### config.mk
export PLATFORM = ihp-sg13g2
export DESIGN_NAME = thread_dispatch_scheduler
export DESIGN_NICKNAME = d
export VERILOG_FILES = /design/src/rtl/thread_dispatch_scheduler_pkg.sv /design/src/rtl/thread_dispatch_scheduler_dispatch_fifo.sv /design/src/rtl/thread_dispatch_scheduler.sv
export SDC_FILE = /design/constraint.sdc
export NUM_CORES = 1
export LEC_CHECK = 0
export ABC_CLOCK_PERIOD_IN_PS = 1850
export BUFFER_PORTS_ARGS = -buffer_cell sg13g2_buf_4
export CAP_MARGIN = 10
export CORE_UTILIZATION = 55
export CTS_CLUSTER_SIZE = 8
export DETAILED_ROUTE_END_ITERATION = 8
export GPL_ROUTABILITY_DRIVEN = 0
export GPL_TIMING_DRIVEN = 0
export PLACE_DENSITY = 0.82
export SETUP_SLACK_MARGIN = 0.4
export SLEW_MARGIN = 30
export SYNTH_ARGS = -nofsm -noshare
export SYNTH_HDL_FRONTEND = slang
export SYNTH_SLANG_ARGS = --single-unit
export TNS_END_PERCENT = 20
### constraint.sdc
create_clock -name clk -period 1.85 [get_ports clk]
set_clock_uncertainty 0.1 [all_clocks]
set_input_delay 0.0925 -clock clk [delete_from_list [all_inputs] [get_ports clk]]
set_output_delay 0.0925 -clock clk [all_outputs]
set_load 0.01 [all_outputs]
### src/rtl/thread_dispatch_scheduler_pkg.sv
// Shared types for the thread dispatch scheduler and its neighbours
// (context cache ids, returned thread context, scheduler state).
package thread_dispatch_scheduler_pkg;

    localparam int unsigned THREAD_ID_W = 8;

    typedef logic [THREAD_ID_W-1:0] thread_id_t;

    typedef struct packed {
        logic [31:0] pc;
        logic [15:0] stack_ptr;
        logic [7:0]  flags;
    } thread_program_stuct_t;

    typedef enum logic [1:0] {
        SCHED_IDLE,
        SCHED_RUN,
        SCHED_DRAIN
    } sched_state_t;

    // The cache view lags one cycle behind an in-flight request, so that
    // request is subtracted here; an empty view while in flight cannot
    // occur, but is clamped to zero rather than wrapping.
    function automatic thread_id_t eff_waiting_count(input thread_id_t count,
                                                     input logic       inflight);
        if (!inflight) begin
            return count;
        end else if (count == '0) begin
            return '0;
        end else begin
            return count - thread_id_t'(1);
        end
    endfunction

endpackage

### src/rtl/thread_dispatch_scheduler_dispatch_fifo.sv
// Synchronous FIFO for returned thread contexts. The head entry is read
// straight out of the storage registers, so it holds steady until popped.
module dispatch_fifo #(
    parameter int unsigned DEPTH = 2,
    parameter int unsigned WIDTH = 8
) (
    input  logic                   clk,
    input  logic                   rst,
    input  logic                   push,
    input  logic [WIDTH-1:0]       push_data,
    input  logic                   pop,
    output logic [WIDTH-1:0]       head_data,
    output logic                   full,
    output logic                   empty,
    output logic [$clog2(DEPTH):0] occupancy
);
    localparam int unsigned PTR_W = $clog2(DEPTH);
    localparam logic [PTR_W:0] DEPTH_CNT = (PTR_W + 1)'(DEPTH);

    logic [WIDTH-1:0] mem [DEPTH];
    logic [PTR_W-1:0] rd_ptr;
    logic [PTR_W-1:0] wr_ptr;
    logic             do_push;
    logic             do_pop;

    assign empty     = (occupancy == '0);
    assign full      = (occupancy == DEPTH_CNT);
    assign do_pop    = pop & ~empty;
    // A push into a full FIFO is only accepted when the head leaves the same cycle.
    assign do_push   = push & (~full | do_pop);
    assign head_data = mem[rd_ptr];

    // Storage, pointers and occupancy update (+push -pop).
    always_ff @(posedge clk) begin
        if (rst) begin
            mem       <= '{default: '0};
            rd_ptr    <= '0;
            wr_ptr    <= '0;
            occupancy <= '0;
        end else begin
            if (do_push) begin
                mem[wr_ptr] <= push_data;
                wr_ptr      <= wr_ptr + 1'b1;
            end
            if (do_pop) begin
                rd_ptr <= rd_ptr + 1'b1;
            end
            case ({do_push, do_pop})
                2'b10:   occupancy <= occupancy + 1'b1;
                2'b01:   occupancy <= occupancy - 1'b1;
                default: ;
            endcase
        end
    end

endmodule

### src/rtl/thread_dispatch_scheduler.sv
// Scheduler downstream of the context cache: requests threads from the
// cache's waiting queue, buffers the returned contexts and hands them to
// the execute stage over valid/ready.
module thread_dispatch_scheduler
    import thread_dispatch_scheduler_pkg::*;
#(
    parameter int unsigned FIFO_DEPTH = 2,
    parameter int unsigned CNT_W      = 16
) (
    input  logic                  clk,
    input  logic                  rst,
    input  logic                  enable,
    input  thread_id_t            waiting_thread_count,
    input  thread_id_t            waiting_next_id,
    input  thread_id_t            waiting_next_id2,
    output logic                  requesting_thread,
    output thread_id_t            requested_thread_id,
    input  thread_program_stuct_t requested_thread_return,
    input  thread_id_t            out_thread_id,
    output logic                  exec_valid,
    input  logic                  exec_ready,
    output thread_program_stuct_t exec_thread,
    output thread_id_t            exec_thread_id,
    output logic                  sched_idle,
    output logic [CNT_W-1:0]      issue_count
);
    localparam int unsigned OCC_W   = $clog2(FIFO_DEPTH) + 1;
    localparam int unsigned ENTRY_W = $bits(thread_program_stuct_t) + $bits(thread_id_t);
    localparam logic [OCC_W-1:0] DEPTH_OCC = OCC_W'(FIFO_DEPTH);

    sched_state_t     state;
    sched_state_t     state_next;
    logic             inflight;
    logic             issue;
    logic             has_credit;
    logic             fifo_pop;
    logic             fifo_full;
    logic             fifo_empty;
    logic [OCC_W-1:0] occupancy;
    thread_id_t       eff_count;
    thread_id_t       candidate;
    logic [ENTRY_W-1:0] head_entry;

    assign inflight  = requesting_thread;
    assign eff_count = eff_waiting_count(waiting_thread_count, inflight);
    assign candidate = inflight ? waiting_next_id2 : waiting_next_id;
    // A slot freed by a same-cycle pop is not reused until the next cycle.
    assign has_credit = (occupancy + OCC_W'(inflight)) < DEPTH_OCC;

    assign fifo_pop   = exec_valid & exec_ready;
    assign exec_valid = ~fifo_empty;
    assign {exec_thread, exec_thread_id} = head_entry;
    assign sched_idle = (state == SCHED_IDLE) & ~inflight & fifo_empty;

    dispatch_fifo #(
        .DEPTH (FIFO_DEPTH),
        .WIDTH (ENTRY_W)
    ) u_fifo (
        .clk       (clk),
        .rst       (rst),
        .push      (inflight),
        .push_data ({requested_thread_return, out_thread_id}),
        .pop       (fifo_pop),
        .head_data (head_entry),
        .full      (fifo_full),
        .empty     (fifo_empty),
        .occupancy (occupancy)
    );

    // Credit accounting must never let a return land in a full FIFO.
    assert property (@(posedge clk) disable iff (rst) inflight |-> (!fifo_full || fifo_pop));

    // Next-state and issue decision.
    always_comb begin
        state_next = state;
        issue      = 1'b0;
        case (state)
            SCHED_IDLE: begin
                if (enable) state_next = SCHED_RUN;
            end
            SCHED_RUN: begin
                if (!enable) state_next = SCHED_DRAIN;
                else         issue = (eff_count != '0) && has_credit;
            end
            SCHED_DRAIN: begin
                if (enable)                         state_next = SCHED_RUN;
                else if (!inflight && fifo_empty)   state_next = SCHED_IDLE;
            end
            default: state_next = SCHED_IDLE;
        endcase
    end

    // State register.
    always_ff @(posedge clk) begin
        if (rst) state <= SCHED_IDLE;
        else     state <= state_next;
    end

    // Registered request strobe, requested id and issue counter.
    always_ff @(posedge clk) begin
        if (rst) begin
            requesting_thread   <= 1'b0;
            requested_thread_id <= '0;
            issue_count         <= '0;
        end else begin
            requesting_thread <= issue;
            if (issue) begin
                requested_thread_id <= candidate;
                issue_count         <= issue_count + 1'b1;
            end
        end
    end

endmodule
==> results.txt, run 1 <==
----------------------------------------------------
[Routing]
  Metal3 Routed Length ... 14950 microns
  Wire length after detailed routing ... 41340 microns
  Number of violations reported at the end of detailed-routing iteration 0 ... between 600 and 700
  Post-DR wirelength/cell ... ~30 microns
  Router iterations before antenna repair ... 5
  Mean number of vias per cell ... 5.936
  Sum of routed wire segments on Metal2 ... about 23000 microns
  DRC violation count after routing ... 0
  Top Metal Used ... Metal4
  Detailed-route via count ... just over 8000
  Remaining antenna violation count ... 0
  Metal4 wire length ... between 3000 and 4000 microns

[Placement]
  Detailed placer's ending HPWL ... about 25000 microns
  Number of buffers inserted by port buffering ... 180
  Cell area reported after detailed placement ... around 18000 sq um
  Place WS ... 0.07252 ns

[Worst hold path]
  Worst Hold Class ... in -> reg
  Number of instances on the worst hold path ... 7

[Synthesis]
  Most frequent cells after synthesis ... sg13g2_nand2_1, sg13g2_dfrbpq_1, sg13g2_a21oi_1
  Total number of yosys warnings ... 1
  Area share of the largest cell type after synthesis ... 55.49%
  Number of synthesized register bits ... 159
  Post-synthesis cell area ... 14040 sq um
  Distinct cell type count of the synthesized netlist ... 30
  Biggest area contributors in the synthesized netlist ... sg13g2_dfrbpq_1, sg13g2_nand2_1, sg13g2_mux2_1, sg13g2_a21oi_1, sg13g2_buf_1
  Sequential element share of the synthesized area ... ~55%
  Leading cell type by number of instances after synthesis ... sg13g2_nand2_1
  Average cell area after synthesis ... 17.05 sq um
  Synthesized instance count ... around 820
  Most instantiated flip-flop cell in the synthesis netlist ... sg13g2_dfrbpq_1
  Area leader, netlist ... sg13g2_dfrbpq_1

[STA]
  Final period demand of the worst path ... 1.486 ns
  Fin. max-slew vios ... 0
  Total negative slack ... 0 ns
  Tightest Pin Transition ... approximately 0.26 ns
  Number of hold violations in the final report ... 0
  Remaining max-slew budget at the tightest pin ... around 90%
  Final worst-path setup slack ... between 0.3 and 0.4 ns
  Highest Clock Rate ... 0.6731 GHz
  Worst-case hold slack ... around 0.14 ns
  Number of setup violations in the final report ... 0
  Share of the clock period used by the worst path ... 80.31%
  Max-fanout violation count ... 1
  Setup repair after global routing missed its margin ... true

[Global routing]
  Total grt overflow ... 0
  Vias in the first global route ... 7773
  Number of antenna violations at the first check in global routing ... 0
  Global-route wire length before repair ... 57840 microns
  GRT Overall Usage ... 13.22%
  Pin count of the biggest net entering global routing ... 17

[Pwr]
  Total power ... 9.075 mW
  Pwr dens ... slightly above 400 nW/um^2
  Maximum VDD drop ... 5.370 mV
  Leakage power ... between 300 and 400 nW

[Worst setup path]
  FF-to-FF End ... u_fifo.mem[74]
  Critical path fanouts, max ... 8
  Flop2flop setup slack ... ~0.36 ns
  Sequence of cells on the critical path ... buf_8, nand2b_1, o21ai_1, nand2b_2, buf_8, buf_16, buf_4, buf_8, nand2_1, a21oi_1
  Sort of element at the start of the critical path ... flip-flop
  Worst endpoint required time ... ~2 ns
  Launching point of the worst reg2reg path ... u_fifo.occupancy[0]
  End of the critical path ... u_fifo.mem[74]
  Launching instance or port of the critical path ... u_fifo.occupancy[0]
  Arrival time worst endpoint ... between 1.5 and 2 ns
  Critical path type ... reg -> reg
  Slowest stage cell on the critical path ... sg13g2_o21ai_1
  Sort of element at the end of the critical path ... flip-flop
  Top cell by count, worst path ... sg13g2_buf_8
  Delay contributed by the slowest stage of the critical path ... 0.21 ns
  Number of cells on the worst reg-to-reg path ... 10

[Die]
  Die Span X ... slightly below 200 microns
  Number of well-tap cells placed ... 0
  Count of standard-cell rows ... about 40
  Number of primary I/O pins ... ~180
  Chip Height ... a little under 200 microns
  Floorplan Core Area ... roughly 25000 sq um
  Die outline area ... 37930 sq um
  Initial Utilization ... a little under three fifths

[Run status]
  Violated checks ... fanout limit
  Outcome ... complete, but fails checks

[Job]
  Max-capacitance violation count ... 0

[Final layout]
  Filler cells ... approximately 660
  Total inserted antenna cells ... 0
  Final cell area excluding filler cells ... between 20000 and 25000 sq um
  Final-stage net count ... 1459
  Fraction of layout cells with a size suffix above 1 ... between 20% and 30%
  Area grow syn2layout ... 58.42%

[CTS]
  Inserted Clock Buffers ... 49
  Clock tree from TritonCTS ... done
  Deepest clock path buffer count ... 3
  Clock Latency Late Sink ... about 0.37 ns
  Root buffer cell ... sg13g2_buf_8
  H-Tree Level Count ... 5
  Num Clock Sinks ... about 160
  Clock transition at the registers of the reported paths ... around 0.030 ns

----------------------------------------------------
-- sequential cells by signal, summed over array words and instances, names as in the netlist --
register,flops
issue_count,16
u_fifo.occupancy,2
requesting_thread,1
u_fifo.wr_ptr,1
u_fifo.mem,128
requested_thread_id,8
u_fifo.rd_ptr,1
state,2
-- worst min-delay path by stage --
| stage | startpoint | to | slack [ns] |
|---|---|---|---|
| floorplan | enable | state[1] | 0.05 |
| global placement | enable | state[1] | 0.14 |
| detailed placement | enable | state[1] | 0.14 |
| CTS | waiting_thread_count[0] | issue_count[6] | 0.09 |
| global route | waiting_thread_count[0] | issue_count[6] | 0.14 |
| finish | waiting_thread_count[0] | issue_count[6] | 0.14 |
-- stage by stage --
stage	util, %	std cells
2_1_floorplan	-	981
4_1_cts	86.86	1357
3_5_place_dp	73.70	1217
5_1_grt	90.03	1366
3_3_place_gp	72.05	1161
6_report	90.03	1366
-- final cells by class --
cell class                      count  area (sq um)  share of cell area (%)
Sequential cell                   159          7796                   35.06
Tie cell                          159          1154                   5.190
Buffer                             67         876.4                   3.941
Clock buffer                       49          1504                   6.765
Clock inverter                      1         5.443                 0.02448
Inverter                            6         32.66                  0.1469
Timing Repair Buffer              335          5109                   22.98
Multi-Input combinational cell    590          5757                   25.89
-- kinds of logic after synthesis --
logic type,count (synthesis),synth area share (%)
DFF,159,55.49
other,1,0.05171
xor gates and xnor gates,8,0.8273
buffers and inverters,73,4.550
and+or+nand+nor,352,19.44
muxes,72,9.307
AOI/OAI and AO/OA,158,10.33
-- layer usage --
metal   up-vias  GRT usage (%)
Metal1     3809              -
Metal3      485          17.31
Metal5        -              0
Metal2     3814          36.98
Metal4        0          1.020
-- layout by cell type (no fill, tap or decap), types with 11 or more instances in the layout --
cell type and count:
sg13g2_a21oi_1 123, sg13g2_a21oi_2 22, sg13g2_buf_1 53, sg13g2_buf_16 19, sg13g2_buf_2 20, sg13g2_buf_4 197
sg13g2_buf_8 77, sg13g2_dfrbpq_1 155, sg13g2_dlygate4sd3_1 84, sg13g2_mux2_1 72, sg13g2_nand2_1 258, sg13g2_nor2_1 28
sg13g2_nor3_1 11, sg13g2_o21ai_1 13, sg13g2_tiehi 159
-- worst max-delay path, delay by kind of cell (launching register included) --
kind	cells	cell delay, ns
compound gates	2	0.31
buf+inv	5	0.43
flops	1	0.18
simple gates	3	0.32
-- timing repair --
action / CTS / global route
hold endpoints to repair: 143 / 0
pin swaps: 3 / 9
setup endpoints to repair: 189 / 168
resized for setup: 78 / 106
setup buffers: 6 / 9
hold buffers: 84 / 0
-- report_power, final --
part | switching (mW) | internal (mW)
clock | 1.19 | 2.56
combinational | 0.258 | 0.326
sequential | 0.0173 | 4.71
(Power assumes the default switching activity.)
==> run 2, diff against run 1 <==
--- a/config.mk
+++ b/config.mk
@@ -5,15 +5,15 @@
 export SDC_FILE = /design/constraint.sdc
 export NUM_CORES = 1
 export LEC_CHECK = 0
-export ABC_CLOCK_PERIOD_IN_PS = 1850
+export ABC_CLOCK_PERIOD_IN_PS = 1300
 export BUFFER_PORTS_ARGS = -buffer_cell sg13g2_buf_4
 export CAP_MARGIN = 10
-export CORE_UTILIZATION = 55
+export CORE_UTILIZATION = 50
 export CTS_CLUSTER_SIZE = 8
 export DETAILED_ROUTE_END_ITERATION = 8
 export GPL_ROUTABILITY_DRIVEN = 0
 export GPL_TIMING_DRIVEN = 0
-export PLACE_DENSITY = 0.82
+export PLACE_DENSITY = 0.79
 export SETUP_SLACK_MARGIN = 0.4
 export SLEW_MARGIN = 30
 export SYNTH_ARGS = -nofsm -noshare
==> constraint.sdc (replaced) <==
create_clock -name clk -period 1.3 [get_ports clk]
set_clock_uncertainty 0.1 [all_clocks]
set_input_delay 0.065 -clock clk [delete_from_list [all_inputs] [get_ports clk]]
set_output_delay 0.065 -clock clk [all_outputs]
set_load 0.01 [all_outputs]
==> results.txt, run 2 (synthesis gave the netlist of run 1 again) <==
----------------------------------------------------
[Placement]
  Place WS ... -0.6327 ns
  Cell area reported after detailed placement ... between 15000 and 20000 sq um
  Number of buffers inserted by port buffering ... 180
  Detailed placer's ending HPWL ... between 20000 and 30000 microns

[STA]
  Total negative slack ... -12.61 ns
  Remaining max-slew budget at the tightest pin ... 87.48%
  Highest Clock Rate ... 0.6841 GHz
  Tightest Pin Transition ... about 0.31 ns
  Number of hold violations in the final report ... 0
  Final period demand of the worst path ... roughly 1.5 ns
  Setup repair after global routing missed its margin ... true
  Max-fanout violation count ... 1
  Number of setup violations in the final report ... 154
  Worst-case hold slack ... 0.01917 ns
  Final worst-path setup slack ... -0.1618 ns
  Fin. max-slew vios ... 0
  Share of the clock period used by the worst path ... 112.4%

[Die]
  Floorplan Core Area ... roughly 27000 sq um
  Initial Utilization ... roughly half
  Chip Height ... approximately 200 microns
  Count of standard-cell rows ... 43
  Die outline area ... roughly 40000 sq um
  Number of well-tap cells placed ... 0
  Die Span X ... 202.6 microns
  Number of primary I/O pins ... between 150 and 200

[Global routing]
  Vias in the first global route ... between 8000 and 9000
  Pin count of the biggest net entering global routing ... 17
  Number of antenna violations at the first check in global routing ... 0
  Global-route wire length before repair ... slightly above 60000 microns
  GRT Overall Usage ... 13.07%
  Total grt overflow ... 0

[Worst setup path]
  Number of cells on the worst reg-to-reg path ... 10
  Sum of buffers and inverters on the critical path ... 5
  Sort of element at the start of the critical path ... flip-flop
  Launching point of the worst reg2reg path ... u_fifo.occupancy[0]
  Worst endpoint required time ... around 1.4 ns
  Critical path type ... reg -> reg
  Sequence of cells on the critical path ... buf_8, buf_1, nand2_2, xor2_1, buf_2, nand4_1, buf_4, buf_8, or3_1, a21oi_2
  Sort of element at the end of the critical path ... flip-flop
  Critical path fanouts, max ... 8
  Top cell by count, worst path ... sg13g2_buf_8
  Delay contributed by the slowest stage of the critical path ... ~0.20 ns
  Slowest stage cell on the critical path ... sg13g2_nand4_1
  Flop2flop setup slack ... -0.16 ns
  Arrival time worst endpoint ... 1.61 ns
  FF-to-FF End ... issue_count[10]
  Kind of cell adding the most delay to the critical path ... buffers and inverters

[Routing]
  Router iterations before antenna repair ... 4
  Metal3 Routed Length ... 17080 microns
  Detailed-route via count ... 8409
  Metal4 wire length ... 3761 microns
  Wire length after detailed routing ... around 47000 microns
  Sum of routed wire segments on Metal2 ... 26180 microns
  Post-DR wirelength/cell ... around 34 microns
  Remaining antenna violation count ... 0
  Mean number of vias per cell ... 6.028
  Number of violations reported at the end of detailed-routing iteration 0 ... 686
  DRC violation count after routing ... 0

[CTS]
  Deepest clock path buffer count ... 3
  Clock tree from TritonCTS ... done
  Clock Latency Late Sink ... ~0.37 ns
  Clock transition at the registers of the reported paths ... ~0.03 ns
  Num Clock Sinks ... ~160
  Root buffer cell ... sg13g2_buf_8
  Inserted Clock Buffers ... 49
  H-Tree Level Count ... 5

[Pwr]
  Clock share of power ... between 40% and 50%
  Maximum VDD drop ... around 9.4 mV
  Pwr dens ... ~530 nW/um^2
  Switching part of the total power ... 17.04%
  Flop pwr share ... 51.1%
  Leakage power ... roughly 470 nW
  Logic gate share of total power ... ~7.7%
  Internal Dissipation ... between 10 and 15 mW
  Net Sw Power ... between 2 and 2.5 mW

[Worst hold path]
  Hold worst-path end ... issue_count[6]
  Worst Hold Class ... in -> reg
  Critical hold path startpoint ... enable
  Number of instances on the worst hold path ... 6

[Final layout]
  Top library cells by usage in the layout, fill and taps aside ... sg13g2_tiehi, sg13g2_buf_4, sg13g2_dfrbpq_1
  Fraction of layout cells with a size suffix above 1 ... between 40% and 50%
  Final cell area excluding filler cells ... between 20000 and 30000 sq um
  Commonest non-fill, non-tap cell in the layout ... sg13g2_tiehi
  Area grow syn2layout ... 78.71%
  Flip-flop count of the largest register, all copies and words added ... between 100 and 150
  Util after Layout ... just over 90%
  Total inserted antenna cells ... 0
  Final-stage net count ... 1486
  Largest registers ... u_fifo.mem (128), issue_count (16), requested_thread_id (8)
  Largest register by flop count ... u_fifo.mem

[Job]
  Max-capacitance violation count ... 0

[Run status]
  Violated checks ... fanout limit, setup timing
  Outcome ... complete, but fails checks

----------------------------------------------------
==> run 2: cell count changes in the layout (fill, tap and decap cells not counted), moves of 18 or more <==
cell            before  now
sg13g2_nand2_2      10  133
sg13g2_nand2_1     258  135
sg13g2_buf_8        77   95
sg13g2_buf_16       19   64
sg13g2_nor2_2        0   18
sg13g2_buf_4       197  158
sg13g2_a21oi_2      22   81
sg13g2_a21oi_1     123   64
sg13g2_nor2_1       28   10
==> run 2: what timing repair did <==
item                       in CTS  in global routing
setup buffers                  31                  9
pin swaps                      85                 60
gates resized for setup       310                174
hold endpoints to repair      141                  0
hold buffers                   86                  0
setup endpoints to repair     229                236
==> run 2: cell type report <==
cell class	instances	area [sq um]
clock buffer	51	1519
buffer	67	1595
clock inverter	1	5.443
inverter	6	32.66
fill	587	2067
tie	159	1154
timing repair buffer	362	6314
sequential	159	7820
multi-input combinational	590	6644
==> run 2: per-stage QoR <==
stage               std cells  total power [mW]
finish                   1395             13.20
detailed placement       1217             7.373
global route             1395             13.47
global placement         1161             7.339
floorplan                 981             7.041
CTS                      1386             12.98
==> run 2: how the worst max path moves through the flow <==
stage / slack, ns / cells after the start / from / to
2_1_floorplan: 0.05 / 7 / issue_count[0] / issue_count[14]
5_1_grt: -0.25 / 10 / u_fifo.occupancy[0] / issue_count[15]
4_1_cts: -0.06 / 8 / issue_count[1] / issue_count[14]
6_report: -0.16 / 10 / u_fifo.occupancy[0] / issue_count[10]
3_3_place_gp: -0.10 / 6 / issue_count[2] / issue_count[10]
3_5_place_dp: -0.63 / 10 / u_fifo.occupancy[0] / u_fifo.mem[116]
==> run 2: power by group through the flow <==
stage | Combinational (mW) | Clock [mW] | Sequential, mW
2_1_floorplan | 0.257 | 0 | 6.78
3_3_place_gp | 0.555 | 0 | 6.78
3_5_place_dp | 0.586 | 0 | 6.79
4_1_cts | 0.906 | 5.34 | 6.73
5_1_grt | 1.07 | 5.66 | 6.74
6_report | 1.02 | 5.44 | 6.74
==> run 2: worst min-delay path, delay by kind of cell <==
| kind | cells | cell delay (ns) |
|---|---|---|
| buf+inv | 2 | 0.15 |
| xor+xnor | 1 | 0.07 |
| simple gates | 3 | 0.17 |
==> run 2: routing by layer <==
layer	up-vias	part of all wire, %	GRT usage, %
Metal5	-	0.062	0
Metal2	4105	56	36.33
Metal1	3867	-	-
Metal4	6	8.0	0.7228
Metal3	431	36	17.54
==> run 3, diff against run 2 <==
--- a/config.mk
+++ b/config.mk
@@ -7,8 +7,8 @@
 export LEC_CHECK = 0
 export ABC_CLOCK_PERIOD_IN_PS = 1300
 export BUFFER_PORTS_ARGS = -buffer_cell sg13g2_buf_4
-export CAP_MARGIN = 10
-export CORE_UTILIZATION = 50
+export CAP_MARGIN = 20
+export CORE_UTILIZATION = 51
 export CTS_CLUSTER_SIZE = 8
 export DETAILED_ROUTE_END_ITERATION = 8
 export GPL_ROUTABILITY_DRIVEN = 0
@@ -18,5 +18,6 @@
 export SLEW_MARGIN = 30
 export SYNTH_ARGS = -nofsm -noshare
 export SYNTH_HDL_FRONTEND = slang
+export SYNTH_HIERARCHICAL = 1
 export SYNTH_SLANG_ARGS = --single-unit
 export TNS_END_PERCENT = 20
==> results.txt, run 3 <==
----------------------------------------------------
[Synthesis]
  Average cell area after synthesis ... around 21 sq um
  Synthesized instance count ... around 740
  Post-synthesis cell area ... 15340 sq um
  Total number of yosys warnings ... 4

[Die]
  Number of well-tap cells placed ... 0
  Die Span X ... approximately 210 microns
  Chip Height ... between 200 and 250 microns
  Count of standard-cell rows ... 45
  Number of primary I/O pins ... 183
  Floorplan Core Area ... 29390 sq um
  Initial Utilization ... between 50% and 60%
  Die outline area ... ~43000 sq um

[Routing]
  Post-DR wirelength/cell ... approximately 28 microns
  Wire length after detailed routing ... around 37000 microns
  Metal4 wire length ... roughly 960 microns
  Remaining antenna violation count ... 0
  Router iterations before antenna repair ... 4
  DRC violation count after routing ... 0
  Detailed-route via count ... ~7000
  Number of violations reported at the end of detailed-routing iteration 0 ... between 200 and 300
  Metal3 Routed Length ... between 10000 and 15000 microns
  Mean number of vias per cell ... 5.324
  Sum of routed wire segments on Metal2 ... 21590 microns

[Worst setup path]
  Worst endpoint required time ... 1.44 ns
  Launching instance or port of the critical path ... requesting_thread
  Arrival time worst endpoint ... 1.59 ns
  Critical path type ... reg -> reg
  Critical path fanouts, max ... 6
  Top cell by count, worst path ... sg13g2_buf_2
  Sort of element at the start of the critical path ... flip-flop
  Launching point of the worst reg2reg path ... requesting_thread
  Delay contributed by the slowest stage of the critical path ... about 0.21 ns
  Sequence of cells on the critical path ... buf_1, buf_2, nand2b_1, nand3_1, buf_2, buf_8, buf_8, and2_1, buf_2, buf_1, xnor2_1, nor2_1
  Slowest stage cell on the critical path ... sg13g2_dfrbpq_2
  Sort of element at the end of the critical path ... flip-flop

[Final layout]
  Total inserted antenna cells ... 0
  Largest registers ... u_fifo/mem (128), issue_count (16), requested_thread_id (8)
  Commonest non-fill, non-tap cell in the layout ... sg13g2_nor2b_1
  Final-stage net count ... ~1400
  Final cell area excluding filler cells ... between 20000 and 25000 sq um
  Util after Layout ... a little over four fifths
  Flip-flop count of the largest register, all copies and words added ... 128
  Largest register by flop count ... u_fifo/mem
  Fraction of layout cells with a size suffix above 1 ... between 30 and 40%
  Area grow syn2layout ... 60.16%
  Top library cells by usage in the layout, fill and taps aside ... sg13g2_nor2b_1, sg13g2_buf_4, sg13g2_tiehi

[Pwr]
  Maximum VDD drop ... 7.577 mV
  Leakage power ... 599.3 nW
  Pwr dens ... between 500 and 600 nW/um^2

[STA]
  Tightest Pin Transition ... 0.2576 ns
  Remaining max-slew budget at the tightest pin ... around nine tenths
  Max-fanout violation count ... 1
  Final worst-path setup slack ... -0.1494 ns
  Setup repair after global routing missed its margin ... true
  Number of setup violations in the final report ... around 130
  Final period demand of the worst path ... 1.449 ns
  Number of hold violations in the final report ... 0
  Fin. max-slew vios ... 0
  Share of the clock period used by the worst path ... 111.5%
  Worst-case hold slack ... roughly 0.058 ns
  Highest Clock Rate ... between 0.6 and 0.7 GHz

[Worst hold path]
  Critical hold path startpoint ... rst
  Worst Hold Class ... in -> reg

[Global routing]
  Global-route wire length before repair ... approximately 54000 microns
  GRT Overall Usage ... a little over a tenth
  Pin count of the biggest net entering global routing ... 17
  Vias in the first global route ... approximately 7500
  Total grt overflow ... 0
  Number of antenna violations at the first check in global routing ... 0

[CTS]
  Clock tree from TritonCTS ... done
  Inserted Clock Buffers ... 49
  Clock Latency Late Sink ... approximately 0.37 ns
  Num Clock Sinks ... 159
  H-Tree Level Count ... 5
  Root buffer cell ... sg13g2_buf_8
  Deepest clock path buffer count ... 3
  Clock transition at the registers of the reported paths ... roughly 0.03 ns

[Placement]
  Cell area reported after detailed placement ... between 15000 and 20000 sq um
  Number of buffers inserted by port buffering ... ~180
  Detailed placer's ending HPWL ... about 24000 microns
  Place WS ... -0.7406 ns

[Job]
  Max-capacitance violation count ... 0

[Run status]
  Violated checks ... fanout limit, setup timing
  Outcome ... complete, but fails checks

----------------------------------------------------
run 3: what timing repair did:
action,CTS,global route
pin swaps,21,18
gates cloned,0,0
setup buffers,32,21
hold endpoints to repair,139,0
gates resized for setup,151,56
hold buffers,82,0
setup endpoints to repair,232,239
run 3: path summary, 6_finish.rpt:
path / endpoint / slack (ns) / cells past startpoint
setup / recovery: issue_count[0] / -0.15 / 12
hold / removal: u_fifo/mem[3] / 0.06 / 4
setup reg to reg: issue_count[0] / -0.15 / 12
hold reg to reg: requested_thread_id[5] / 0.21 / 2
run 3: final cells by class:
cell class	count	area (sq um)
sequential	159	7822
multi-input combinational	524	6953
timing repair buffer	367	5971
fill	914	4821
clock buffer	52	1526
tie	159	1154
buffer	55	1119
inverter	4	21.77
clock inverter	1	5.443
run 3: worst max-delay path: cells and delay by family, from the launching register on:
family        cells  cell delay (ns)
simple gates      4             0.29
buf+inv           7             0.60
xor+xnor          1             0.10
flops             1             0.21
run 3: routing by layer:
layer / vias to the layer above / share of wire [%] / global-route usage, %
Metal1: 3646 / - / -
Metal2: 3226 / 58 / 29.63
Metal3: 161 / 39 / 15.64
Metal4: 0 / 2.6 / 0.08176
Metal5: - / 0 / 0
run 3: per-stage QoR:
stage	setup TNS, ns	instances	power [mW]
6_report	-4.357	1321	13.01
5_1_grt	-14.26	1321	13.34
3_5_place_dp	-95.52	1133	7.441
4_1_cts	-3.178	1300	12.97
3_3_place_gp	-0.4492	1082	7.408
2_1_floorplan	0	901	7.120
run 3: report_power, final:
part,switching [mW],internal (mW)
Combinational,0.358,0.565
Clock,1.67,3.67
Sequential,0.0257,6.71
